## src/rtl/contador_tempo_musica_pkg.sv

```systemverilog
// Shared timing and skip constants for the playback address and time-display stages,
// plus the mm:ss digit record and the helpers that build it.
package contador_tempo_musica_pkg;

  localparam int CLK_HZ  = 3000;
  localparam int MAX_SEG = 5999;
  localparam int PRE_W   = $clog2(CLK_HZ);

  localparam logic signed [8:0] SKIP_10 = 9'sd10;
  localparam logic signed [8:0] SKIP_30 = 9'sd30;

  typedef struct packed {
    logic [3:0] min_dez;
    logic [3:0] min_unid;
    logic [3:0] seg_dez;
    logic [3:0] seg_unid;
  } bcd_t;

  function automatic logic ajuste_legal(input logic signed [8:0] a);
    return (a == SKIP_10) || (a == -SKIP_10) || (a == SKIP_30) || (a == -SKIP_30);
  endfunction

  // Double dabble: 7-bit binary to two BCD digits (valid for inputs up to 99).
  function automatic logic [7:0] bin7_para_bcd(input logic [6:0] bin);
    logic [14:0] sr;
    sr = {8'd0, bin};
    for (int i = 0; i < 7; i++) begin
      if (sr[10:7] >= 4'd5)  sr[10:7]  = sr[10:7] + 4'd3;
      if (sr[14:11] >= 4'd5) sr[14:11] = sr[14:11] + 4'd3;
      sr = sr << 1;
    end
    return sr[14:7];
  endfunction

endpackage

```

## src/rtl/contador_tempo_musica_segundos_para_bcd.sv

```systemverilog
// Combinational seconds -> mm:ss BCD split; no latency, no flow control.
module segundos_para_bcd
  import contador_tempo_musica_pkg::*;
(
  input  logic [12:0] segundos,
  output bcd_t        digitos
);

  logic [6:0] minutos;
  logic [5:0] resto;
  logic [7:0] min_bcd;
  logic [7:0] seg_bcd;

  assign minutos = 7'(segundos / 13'd60);
  assign resto   = 6'(segundos % 13'd60);
  assign min_bcd = bin7_para_bcd(minutos);
  assign seg_bcd = bin7_para_bcd({1'b0, resto});

  always_comb begin
    digitos          = '0;
    digitos.min_dez  = min_bcd[7:4];
    digitos.min_unid = min_bcd[3:0];
    digitos.seg_dez  = seg_bcd[7:4];
    digitos.seg_unid = seg_bcd[3:0];
  end

endmodule

```

## src/rtl/contador_tempo_musica.sv

```systemverilog
// Elapsed-track-time counter: 1 s per CLK_HZ enabled cycles, saturating skips, mm:ss digits
// registered one cycle behind the seconds register; no handshake, skip strobes are fire-and-forget.
module contador_tempo_musica
  import contador_tempo_musica_pkg::*;
(
  input  logic              clk,
  input  logic              reset,
  input  logic              count,
  input  logic              prox_musica,
  input  logic              ajuste_valido,
  input  logic signed [8:0] ajuste,
  output logic [12:0]       segundos_total,
  output logic [3:0]        seg_unid,
  output logic [3:0]        seg_dez,
  output logic [3:0]        min_unid,
  output logic [3:0]        min_dez
);

  logic [PRE_W-1:0]  pre_q, pre_d;
  logic [12:0]       sec_q, sec_d;
  bcd_t              bcd_q, bcd_d;
  logic              tick;
  logic signed [14:0] delta;
  logic signed [14:0] soma;

  always_comb begin
    pre_d = pre_q;
    sec_d = sec_q;
    tick  = 1'b0;
    delta = '0;
    soma  = '0;
    if (prox_musica) begin
      pre_d = '0;
      sec_d = '0;
    end else if (count) begin
      tick  = (pre_q == PRE_W'(CLK_HZ - 1));
      pre_d = tick ? '0 : pre_q + PRE_W'(1);
      if (ajuste_valido && ajuste_legal(ajuste))
        delta = {{6{ajuste[8]}}, ajuste};
      // Skip and tick land together; clamp to 0..MAX_SEG so nothing wraps.
      soma = $signed({2'b00, sec_q}) + delta + $signed({14'd0, tick});
      if (soma[14])
        sec_d = '0;
      else if (soma > $signed(15'(MAX_SEG)))
        sec_d = 13'(MAX_SEG);
      else
        sec_d = soma[12:0];
    end
  end

  segundos_para_bcd u_bcd (
    .segundos (sec_q),
    .digitos  (bcd_d)
  );

  always_ff @(posedge clk) begin
    if (reset) begin
      pre_q <= '0;
      sec_q <= '0;
      bcd_q <= '0;
    end else begin
      pre_q <= pre_d;
      sec_q <= sec_d;
      bcd_q <= bcd_d;
    end
  end

  assign segundos_total = sec_q;
  assign min_dez        = bcd_q.min_dez;
  assign min_unid       = bcd_q.min_unid;
  assign seg_dez        = bcd_q.seg_dez;
  assign seg_unid       = bcd_q.seg_unid;

endmodule

```

## config.mk

```make
export PLATFORM = asap7
export DESIGN_NAME = contador_tempo_musica
export DESIGN_NICKNAME = d
export VERILOG_FILES = /design/src/rtl/contador_tempo_musica_pkg.sv /design/src/rtl/contador_tempo_musica_segundos_para_bcd.sv /design/src/rtl/contador_tempo_musica.sv
export SDC_FILE = /design/constraint.sdc
export NUM_CORES = 1
export LEC_CHECK = 0
export BUFFER_PORTS_ARGS = -buffer_cell BUFx3_ASAP7_75t_R
export CAP_MARGIN = 10
export CELL_PAD_IN_SITES_DETAIL_PLACEMENT = 0
export CELL_PAD_IN_SITES_GLOBAL_PLACEMENT = 1
export CORE_UTILIZATION = 48
export CORNER = WC
export CTS_CLUSTER_SIZE = 8
export DETAILED_ROUTE_END_ITERATION = 12
export PLACE_DENSITY_LB_ADDON = 0.1
export SKIP_LAST_GASP = 1
export SYNTH_ARGS = -nofsm -noshare
export SYNTH_HDL_FRONTEND = slang
export SYNTH_SLANG_ARGS = --single-unit
```

## constraint.sdc

```tcl
# times in ps, capacitances in fF
create_clock -name clk -period 1310 [get_ports clk]
set_input_delay 131 -clock clk [delete_from_list [all_inputs] [get_ports clk]]
set_output_delay 131 -clock clk [all_outputs]
set_load 3 [all_outputs]
```

==> flow_metrics.env, run 1 <==
export IMPL_reg2regPathDepth=16
export IMPL_required_ps=1393
export IMPL_nNetsFinal=628
export IMPL_grt_setup_unrepaired="false"
export IMPL_grt_pass1_vias=4846
export IMPL_timing_setup_tns_ps=0
export IMPL_tritoncts="done"
export IMPL_powerDensity_nw_per_um2=723
export IMPL_clk_path_buf_depth=2
export IMPL_cts_max_level=2
export IMPL_drtIter0Drc=78
export IMPL_path_clk_slew_ps=42
export IMPL_crit_path_start="segundos_total[12]"
export IMPL_n_antenna_cell=0
export IMPL_r2r_slack_ps=125
export IMPL_combinationalPowerShare_pct=11.3
export IMPL_wl_per_cell_um=2.03
export IMPL_switching_power_mw=0.0138
export IMPL_p_clk_share_pct=33.6
export IMPL_ant_nets=0
export IMPL_dp_hpwl_um=1090
export IMPL_seq_area_frac_synth_pct=17.0
export IMPL_slew_headroom_pct=24.9
export IMPL_drv_cap=0
export IMPL_seqPwrFrac_pct=55.2
export IMPL_insertion_delay_ps=87
export IMPL_synth_seq_cells=40
export IMPL_core_area_sq_um=138
export IMPL_crit_fanout=19
export IMPL_drc=0
export IMPL_critPathArrivalTime_ps=1267
export IMPL_io_buffers=41
export IMPL_yosysWarnings=1
export IMPL_die_area_sq_um=195
export IMPL_setup_violations=0
export IMPL_numCtsBuffers=5
export IMPL_peakVddDrop_mv=0.523
export IMPL_gp_congestion=0.558
export IMPL_grt_first_pass_wirelength_um=2270
export IMPL_drt_pass1_iter_count=3
export IMPL_hold_depth=2
export IMPL_grt_start_max_net_pins=20
export IMPL_r2r_end="seg_unid[1]"
export IMPL_leakage_nw=1080
export IMPL_hold_path_end="seg_unid[0]"
export IMPL_grt_overflow=0
export IMPL_hold_class="in2reg"
export IMPL_start_kind="register"
export IMPL_timing_hold_ws_ps=71.6
export IMPL_cts_resized=0
export IMPL_power_internal_mw=0.0370
export IMPL_outcome="finished, final reports clean"
export IMPL_syn_area_sq_um=68.6
export IMPL_die_h_um=14.0
export IMPL_rows=43
export IMPL_grt_usage_pct=8.73
export IMPL_critPathKind="reg2reg"
export IMPL_ios=43
export IMPL_viasPerCell=7.85
export IMPL_fill_cells=740
export IMPL_fin_crit_sh_pct=90.4
export IMPL_syn_inst=605
export IMPL_start_util_pct=49.7
export IMPL_areaGrowthSynthToFinish_pct=4.63
export IMPL_wl_um=1420
export IMPL_avgSynthCellArea_sq_um=0.113
export IMPL_swShare_pct=26.6
export IMPL_drv_slew=0
export IMPL_multi_input_area_sq_um=50.6
export IMPL_regArea_sq_um=11.7
export IMPL_tightest_slew_ps=240
export IMPL_cts_num_sinks=40
export IMPL_fp_dieW_um=14.0
export IMPL_max_clock_freq_ghz=0.844
export IMPL_p_total_mw=0.0519
export IMPL_synthDistinctLibCells=44
export IMPL_synthesis_nets=621
export IMPL_post_route_min_period_ps=1185
export IMPL_fin_worst_skew_ps=7.61
export IMPL_post_cts_setup_buffers=0
export IMPL_r2r_start="segundos_total[12]"
export IMPL_vias=5486
export IMPL_cts_hold_fix_buffers=0
export IMPL_drive_gt1_share_pct=35.1
export IMPL_hold_viol=0
export IMPL_cts_root_buf="BUFx4"
export IMPL_endpoint_kind="register"
export IMPL_worstHoldStart="reset"
## state kept, by name, summed over array words and instances (netlist names)
name	count
seg_unid	4
min_unid	4
segundos_total	13
pre_q	12
min_dez	4
seg_dez	3
## logic make-up (layout without fill, tap and decap cells)
group                    Yosys count  in the layout  share of synthesized area (%)
flip-flops                        40             40                           17.0
AND/OR/NAND/NOR                  237            237                           31.9
AO/OA/AOI/OAI                    191            191                           33.0
adder cells (fa/ha/maj)            8              8                           1.74
other                              1              1                         0.0638
XOR/XNOR                          30             30                           7.04
buffers and inverters             98            106                           9.20
## Yosys cell counts, drive strengths merged
cell / n / area [sq um]
INV: 53 / 2.32
AND2: 45 / 3.94
BUF: 45 / 3.99
AO21: 43 / 3.76
OR3: 43 / 3.78
DFFHQN: 40 / 11.7
NAND2: 39 / 3.47
AND3: 31 / 2.71
OA21: 31 / 3.16
NOR2: 29 / 2.54
XNOR2: 21 / 3.38
AOI21: 20 / 2.33
OAI21: 20 / 2.33
OA211: 19 / 2.22
OR2: 17 / 1.49
OR4: 14 / 1.43
AO32: 12 / 1.40
XOR2: 9 / 1.44
AO22: 8 / 1.05
AO221: 7 / 1.02
AOI22: 7 / 1.02
AOI211: 6 / 1.05
MAJ: 6 / 0.787
OA31: 6 / 1.31
OR5: 6 / 0.700
NAND3: 5 / 0.802
NOR3: 4 / 0.642
AND4: 3 / 0.306
OA22: 3 / 0.437
OAI22: 3 / 0.437
AOI221: 2 / 0.408
FA: 2 / 0.408
AND5: 1 / 0.117
AO211: 1 / 0.233
AO222: 1 / 0.175
AO33: 1 / 0.146
OA33: 1 / 0.146
TIELO: 1 / 0.0437
## worst max-delay path by stage
| stage | end | slack, ps | cells after the start |
|---|---|---|---|
| global route | seg_unid[1] | 92 | 16 |
| global placement | seg_unid[1] | 165 | 16 |
| detailed placement | seg_unid[1] | 149 | 16 |
| CTS | seg_unid[1] | 139 | 16 |
| finish | seg_unid[1] | 125 | 16 |
| floorplan | segundos_total[2] | 249 | 21 |
## placed cells by master (no fill, tap or decap), drive strengths merged, types with 19 or more instances in the layout
master | netlist | layout
AOI21 | 20 | 20
BUF | 45 | 50
AND3 | 31 | 31
DFFHQN | 40 | 40
OA21 | 31 | 31
NOR2 | 29 | 29
OAI21 | 20 | 20
OR3 | 43 | 43
XNOR2 | 21 | 21
AO21 | 43 | 43
OA211 | 19 | 19
NAND2 | 39 | 39
AND2 | 45 | 45
INV | 53 | 56
## area by class of cell
type | count | area share, %
tie cells | 1 | 0.0609
well taps | 86 | 3.49
flip-flops and latches | 40 | 16.3
clock buffers | 5 | 0.711
inverters | 53 | 3.23
repair buffers | 45 | 5.40
clock inverters | 3 | 0.386
multi-input cells | 466 | 70.5
## per-layer routing
| metal | global-route usage [%] | wire (um) | vias up |
|---|---|---|---|
| M7 | 0 | 0 | - |
| M6 | 0 | 0 | 0 |
| M5 | 2.17 | 38 | 0 |
| M4 | 2.41 | 128 | 39 |
| M3 | 18.4 | 723 | 317 |
| M2 | 19.2 | 525 | 2968 |
| M1 | - | - | 2162 |
## worst max-delay path, stage by stage (launching register included)
cell and delay [ps]:
DFFHQNx1 185, AOI211x1 75, NOR2x1 36, AOI21x1 38, OR5x1 107, NAND2x1 61, AOI21x1 59, OA31x2 83
OA211x2 71, AO221x1 65, NAND2x1 95, AO21x1 68, NAND2x1 34, AND2x2 38, AO32x1 66, OR2x2 45
OA211x2 48
## through the flow
step,util [%],std cells,setup WS [ps],cell area [sq um]
floorplan,-,605,249,68.6
global placement,51.5,691,165,71.0
detailed placement,51.5,691,149,71.0
CTS,52.0,699,139,71.8
global route,52.0,699,92.1,71.8
finish,52.0,699,125,71.8
## power groups by stage
stage | Combinational (mW) | Clock, mW | Sequential, mW
floorplan | 0.00478 | 0 | 0.0298
global placement | 0.00585 | 0 | 0.0298
detailed placement | 0.00588 | 0 | 0.0298
CTS | 0.00589 | 0.0177 | 0.0286
global route | 0.00612 | 0.0186 | 0.0286
finish | 0.00586 | 0.0174 | 0.0286
No activity file was read; power rests on OpenSTA's default activity.
==> run 2, diff against run 1 <==
--- a/config.mk
+++ b/config.mk
@@ -11,6 +11,7 @@
 export CELL_PAD_IN_SITES_GLOBAL_PLACEMENT = 1
 export CORE_UTILIZATION = 48
 export CORNER = WC
+export CTS_BUF_LIST = BUFx16f_ASAP7_75t_R
 export CTS_CLUSTER_SIZE = 8
 export DETAILED_ROUTE_END_ITERATION = 12
 export PLACE_DENSITY_LB_ADDON = 0.1
==> run 2 against run 1 <==
Net effect: combinational power is essentially flat; final area increased by 1.5%; via count fell by 0.82%; critical path depth stayed put; setup slack gained 9.0 ps; die area unchanged; first-iteration DRC count up 12%; total power is 34% higher; utilization increased by 0.79 points; wire length is 0.28% lower; critical path type unchanged; largest power group is now clock.
==> flow_metrics.env, run 2 (synthesized netlist as in run 1, its figures left out) <==
export IMPL_top_layer_used="M5"
export IMPL_slew_headroom_pct=25.5
export IMPL_post_route_min_period_ps=1176
export IMPL_cts_num_sinks=40
export IMPL_cp_num_buf_inv=0
export IMPL_cts_root_buf="BUFx16f"
export IMPL_cp_common_cell="NAND2x1"
export IMPL_fill_cells=734
export IMPL_setup_violations=0
export IMPL_critPathArrivalTime_ps=1224
export IMPL_drc=0
export IMPL_critPathKind="reg2reg"
export IMPL_required_ps=1359
export IMPL_crit_path_cell_trace="AOI211x1 > NOR2x1 > AOI21x1 > OR5x1 > NAND2x1 > AOI21x1 > OA31x2 > OA211x2 > AO221x1 > NAND2x1 > AO21x1 > NAND2x1 > AND2x2 > AO32x1 > OR2x2 > OA211x2"
export IMPL_fin_ws_ps=134
export IMPL_endpoint_kind="register"
export IMPL_viasPerCell=7.78
export IMPL_m4_length_um=116
export IMPL_max_clock_freq_ghz=0.850
export IMPL_rows=43
export IMPL_wl_um=1410
export IMPL_gp_congestion=0.558
export IMPL_cp_depth=16
export IMPL_finish_utilization_pct=52.8
export IMPL_insertion_delay_ps=58
export IMPL_cts_resized=0
export IMPL_path_delay_family="compound AO/OA/AOI/OAI gates"
export IMPL_drtIter0Drc=87
export IMPL_hold_class="reg2reg"
export IMPL_die_h_um=14.0
export IMPL_areaGrowthSynthToFinish_pct=6.23
export IMPL_p_total_mw=0.0696
export IMPL_tightest_slew_ps=239
export IMPL_wl_per_cell_um=2.02
export IMPL_grt_overflow=0
export IMPL_worstHoldStart="segundos_total[0]"
export IMPL_core_area_sq_um=138
export IMPL_fp_dieW_um=14.0
export IMPL_post_cts_setup_buffers=0
export IMPL_final_cells=699
export IMPL_r2r_start="segundos_total[12]"
export IMPL_drt_pass1_iter_count=4
export IMPL_ant_nets=0
export IMPL_outcome="finished, final reports clean"
export IMPL_start_kind="register"
export IMPL_fin_worst_skew_ps=4.01
export IMPL_die_area_sq_um=195
export IMPL_drv_cap=0
export IMPL_numCtsBuffers=5
export IMPL_n_antenna_cell=0
export IMPL_hold_depth=1
export IMPL_crit_slowest_cell="DFFHQNx1"
export IMPL_hold_viol=0
export IMPL_tritoncts="done"
export IMPL_leakage_nw=1110
export IMPL_m2_length_um=535
export IMPL_cts_hold_fix_buffers=0
export IMPL_placed_cell_area_sq_um=71.0
export IMPL_dp_hpwl_um=1090
export IMPL_r2r_end="seg_unid[1]"
export IMPL_dp_cells=691
export IMPL_reg2regPathDepth=16
export IMPL_design_area_sq_um=72.9
export IMPL_ios=43
export IMPL_drv_slew=0
export IMPL_crit_fanout=19
export IMPL_r2r_slack_ps=134
export IMPL_drive_gt1_share_pct=35.1
export IMPL_start_util_pct=49.7
export IMPL_grt_first_pass_wirelength_um=2280
export IMPL_grt_start_max_net_pins=20
export IMPL_peakVddDrop_mv=0.750
export IMPL_timing_hold_ws_ps=103
export IMPL_final_common_cell="INVx1"
export IMPL_timing_setup_tns_ps=0
export IMPL_layout_common_cells="INVx1, AND2x2, AO21x1"
export IMPL_powerDensity_nw_per_um2=954
export IMPL_io_buffers=41
export IMPL_nNetsFinal=628
export IMPL_place_ws_ps=149
export IMPL_m3_length_um=721
export IMPL_grt_setup_unrepaired="false"
export IMPL_grt_usage_pct=8.80
export IMPL_largest_reg_flops=13
export IMPL_grt_pass1_vias=4863
export IMPL_fin_crit_sh_pct=89.8
export IMPL_clk_path_buf_depth=2
export IMPL_vias=5441
export IMPL_path_clk_slew_ps=17
export IMPL_slowest_delay_ps=176
export IMPL_hold_path_end="seg_unid[0]"
export IMPL_cts_max_level=2
-- run 2: cell types whose count changed in the layout (fill, tap and decap cells not counted) --
cell / previous run / this run
BUFx16f: 0 / 5
BUFx4: 5 / 0
-- run 2: cell type report --
class | count | area, sq um | share of cell area [%]
Tap cell | 86 | 2.51 | 3.44
Tie cell | 1 | 0.0437 | 0.0600
Sequential cell | 40 | 11.7 | 16.0
Timing Repair Buffer | 45 | 3.88 | 5.32
Multi-Input combinational cell | 466 | 50.6 | 69.4
Clock buffer | 5 | 1.60 | 2.20
Inverter | 53 | 2.32 | 3.18
Clock inverter | 3 | 0.277 | 0.380
-- run 2: worst max-delay path by stage --
stage | startpoint | end | slack, ps
after floorplan | pre_q[8] | segundos_total[2] | 249
after global placement | segundos_total[12] | seg_unid[1] | 165
after detailed placement | segundos_total[12] | seg_unid[1] | 149
after CTS | segundos_total[12] | seg_unid[1] | 144
after global routing | segundos_total[12] | seg_unid[1] | 96
final | segundos_total[12] | seg_unid[1] | 134
-- run 2: routing by layer --
metal / up-vias / track usage (%)
M7: - / 0
M6: 0 / 0
M5: 0 / 2.30
M4: 36 / 2.47
M3: 297 / 18.5
M2: 2946 / 19.2
M1: 2162 / -
-- run 2: power breakdown --
group | switching [mW] | internal [mW]
Clock | 0.0130 | 0.0216
Sequential | 0.000128 | 0.0289
Combinational | 0.00276 | 0.00213
==> run 3, diff against run 2 <==
--- a/config.mk
+++ b/config.mk
@@ -9,6 +9,7 @@
 export CAP_MARGIN = 10
 export CELL_PAD_IN_SITES_DETAIL_PLACEMENT = 0
 export CELL_PAD_IN_SITES_GLOBAL_PLACEMENT = 1
+export CORE_MARGIN = 0.5
 export CORE_UTILIZATION = 48
 export CORNER = WC
 export CTS_BUF_LIST = BUFx16f_ASAP7_75t_R
==> run 3 against run 2 <==
Net effect: register-to-register slack barely moved; final area barely moved; via count fell by 0.39%; largest power group unchanged.
==> flow_metrics.env, run 3 (synthesized netlist as in run 1, its figures left out) <==
export IMPL_n_antenna_cell=0
export IMPL_ant_nets=0
export IMPL_cts_root_buf="BUFx16f"
export IMPL_critPathKind="reg2reg"
export IMPL_drive_gt1_share_pct=35.1
export IMPL_cts_num_sinks=40
export IMPL_place_ws_ps=152
export IMPL_drc=0
export IMPL_numCtsBuffers=5
export IMPL_vias=5420
export IMPL_final_common_cell="INVx1"
export IMPL_leakage_nw=1110
export IMPL_start_kind="register"
export IMPL_start_util_pct=48.6
export IMPL_nNetsFinal=628
export IMPL_dp_hpwl_um=1080
export IMPL_cts_hold_fix_buffers=0
export IMPL_post_route_min_period_ps=1175
export IMPL_fill_cells=784
export IMPL_drt_pass1_iter_count=5
export IMPL_m3_length_um=746
export IMPL_viasPerCell=7.73
export IMPL_layout_common_cells="INVx1, AND2x2, AO21x1"
export IMPL_peakVddDrop_mv=0.596
export IMPL_rows=44
export IMPL_areaGrowthSynthToFinish_pct=6.31
export IMPL_die_h_um=13.0
export IMPL_m2_length_um=533
export IMPL_grt_usage_pct=10.4
export IMPL_r2r_start="segundos_total[12]"
export IMPL_post_cts_setup_buffers=0
export IMPL_fin_ws_ps=135
export IMPL_fin_crit_sh_pct=89.7
export IMPL_tritoncts="done"
export IMPL_drtIter0Drc=75
export IMPL_drv_slew=0
export IMPL_timing_setup_tns_ps=0
export IMPL_cts_resized=0
export IMPL_wl_per_cell_um=2.02
export IMPL_core_area_sq_um=141
export IMPL_grt_pass1_vias=4921
export IMPL_required_ps=1359
export IMPL_slew_headroom_pct=28.0
export IMPL_setup_violations=0
export IMPL_grt_setup_unrepaired="false"
export IMPL_die_area_sq_um=168
export IMPL_drv_cap=0
export IMPL_io_buffers=41
export IMPL_path_clk_slew_ps=17
export IMPL_ios=43
export IMPL_cts_max_level=2
export IMPL_top_layer_used="M5"
export IMPL_insertion_delay_ps=58
export IMPL_grt_start_max_net_pins=20
export IMPL_largest_reg_flops=13
export IMPL_fp_dieW_um=13.0
export IMPL_grt_overflow=0
export IMPL_endpoint_kind="register"
export IMPL_crit_path_start="segundos_total[12]"
export IMPL_crit_end="seg_unid[1]"
export IMPL_clk_path_buf_depth=2
export IMPL_wl_um=1420
export IMPL_crit_fanout=19
export IMPL_r2r_end="seg_unid[1]"
export IMPL_r2r_slack_ps=135
export IMPL_m4_length_um=113
export IMPL_grt_first_pass_wirelength_um=2260
export IMPL_max_clock_freq_ghz=0.851
export IMPL_outcome="finished, final reports clean"
export IMPL_hold_viol=0
export IMPL_tightest_slew_ps=230
export IMPL_fin_worst_skew_ps=4.17
export IMPL_reg2regPathDepth=16
export IMPL_critPathArrivalTime_ps=1223
export IMPL_hold_class="reg2reg"
export IMPL_powerDensity_nw_per_um2=951
export IMPL_gp_congestion=0.549
## run 3: cell counts in the layout (fill, tap and decap cells not counted)
Identical to the previous run, type by type.
## run 3: through the flow
stage / util, % / hold WS, ps / total power [mW] / area, sq um / cells
3_3_place_gp: 50.3 / 99.3 / 0.0357 / 71.0 / 693
6_report: 51.7 / 101 / 0.0694 / 72.9 / 701
2_1_floorplan: - / 95.3 / 0.0346 / 68.6 / 605
4_1_cts: 51.7 / 102 / 0.0699 / 72.9 / 701
5_1_grt: 51.7 / 106 / 0.0711 / 72.9 / 701
3_5_place_dp: 50.3 / 101 / 0.0357 / 71.0 / 693
## run 3: worst min-delay path by stage
stage | startpoint | endpoint | cells after the start | slack, ps
after floorplan | segundos_total[0] | seg_unid[0] | 1 | 95
after global placement | pre_q[0] | pre_q[0] | 2 | 99
after detailed placement | pre_q[0] | pre_q[0] | 2 | 101
after CTS | pre_q[0] | pre_q[0] | 2 | 102
after global routing | pre_q[0] | pre_q[0] | 2 | 106
final | pre_q[0] | pre_q[0] | 2 | 101
## run 3: layer usage
layer,GRT usage (%),vias to the layer above
M6,0,0
M2,23.0,2904
M7,0,-
M5,1.74,0
M1,-,2163
M4,2.17,35
M3,22.7,318
## run 3: power by group
group	switching (mW)	leakage, nW	internal (mW)	total [mW]
Clock	0.0128	40.0	0.0216	0.0344
Sequential	0.000132	100	0.0288	0.0291
Combinational	0.00275	965	0.00213	0.00585
Total	0.0157	1110	0.0526	0.0694
## run 3: worst max-delay path, stage by stage (launching register included)
cell and delay, ps:
DFFHQNx1 173, NOR2x1 73, NOR2x1 34, AOI21x1 38, OR5x1 106, NAND2x1 60
AOI21x1 58, OA31x2 83, OA211x2 71, AO221x1 64, NAND2x1 97, AO21x1 70
NAND2x1 35, AND2x2 38, AO32x1 67, OR2x2 46, OA211x2 48
## run 3: final cells by class
cell class                      instances  area [sq um]  share of cell area, %
Multi-Input combinational cell        466          50.6                   69.4
Sequential cell                        40          11.7                   16.0
Timing Repair Buffer                   45          3.88                   5.32
Tap cell                               88          2.57                   3.52
Inverter                               53          2.32                   3.18
Clock buffer                            5          1.60                   2.20
Clock inverter                          3         0.277                  0.380
Tie cell                                1        0.0437                 0.0600
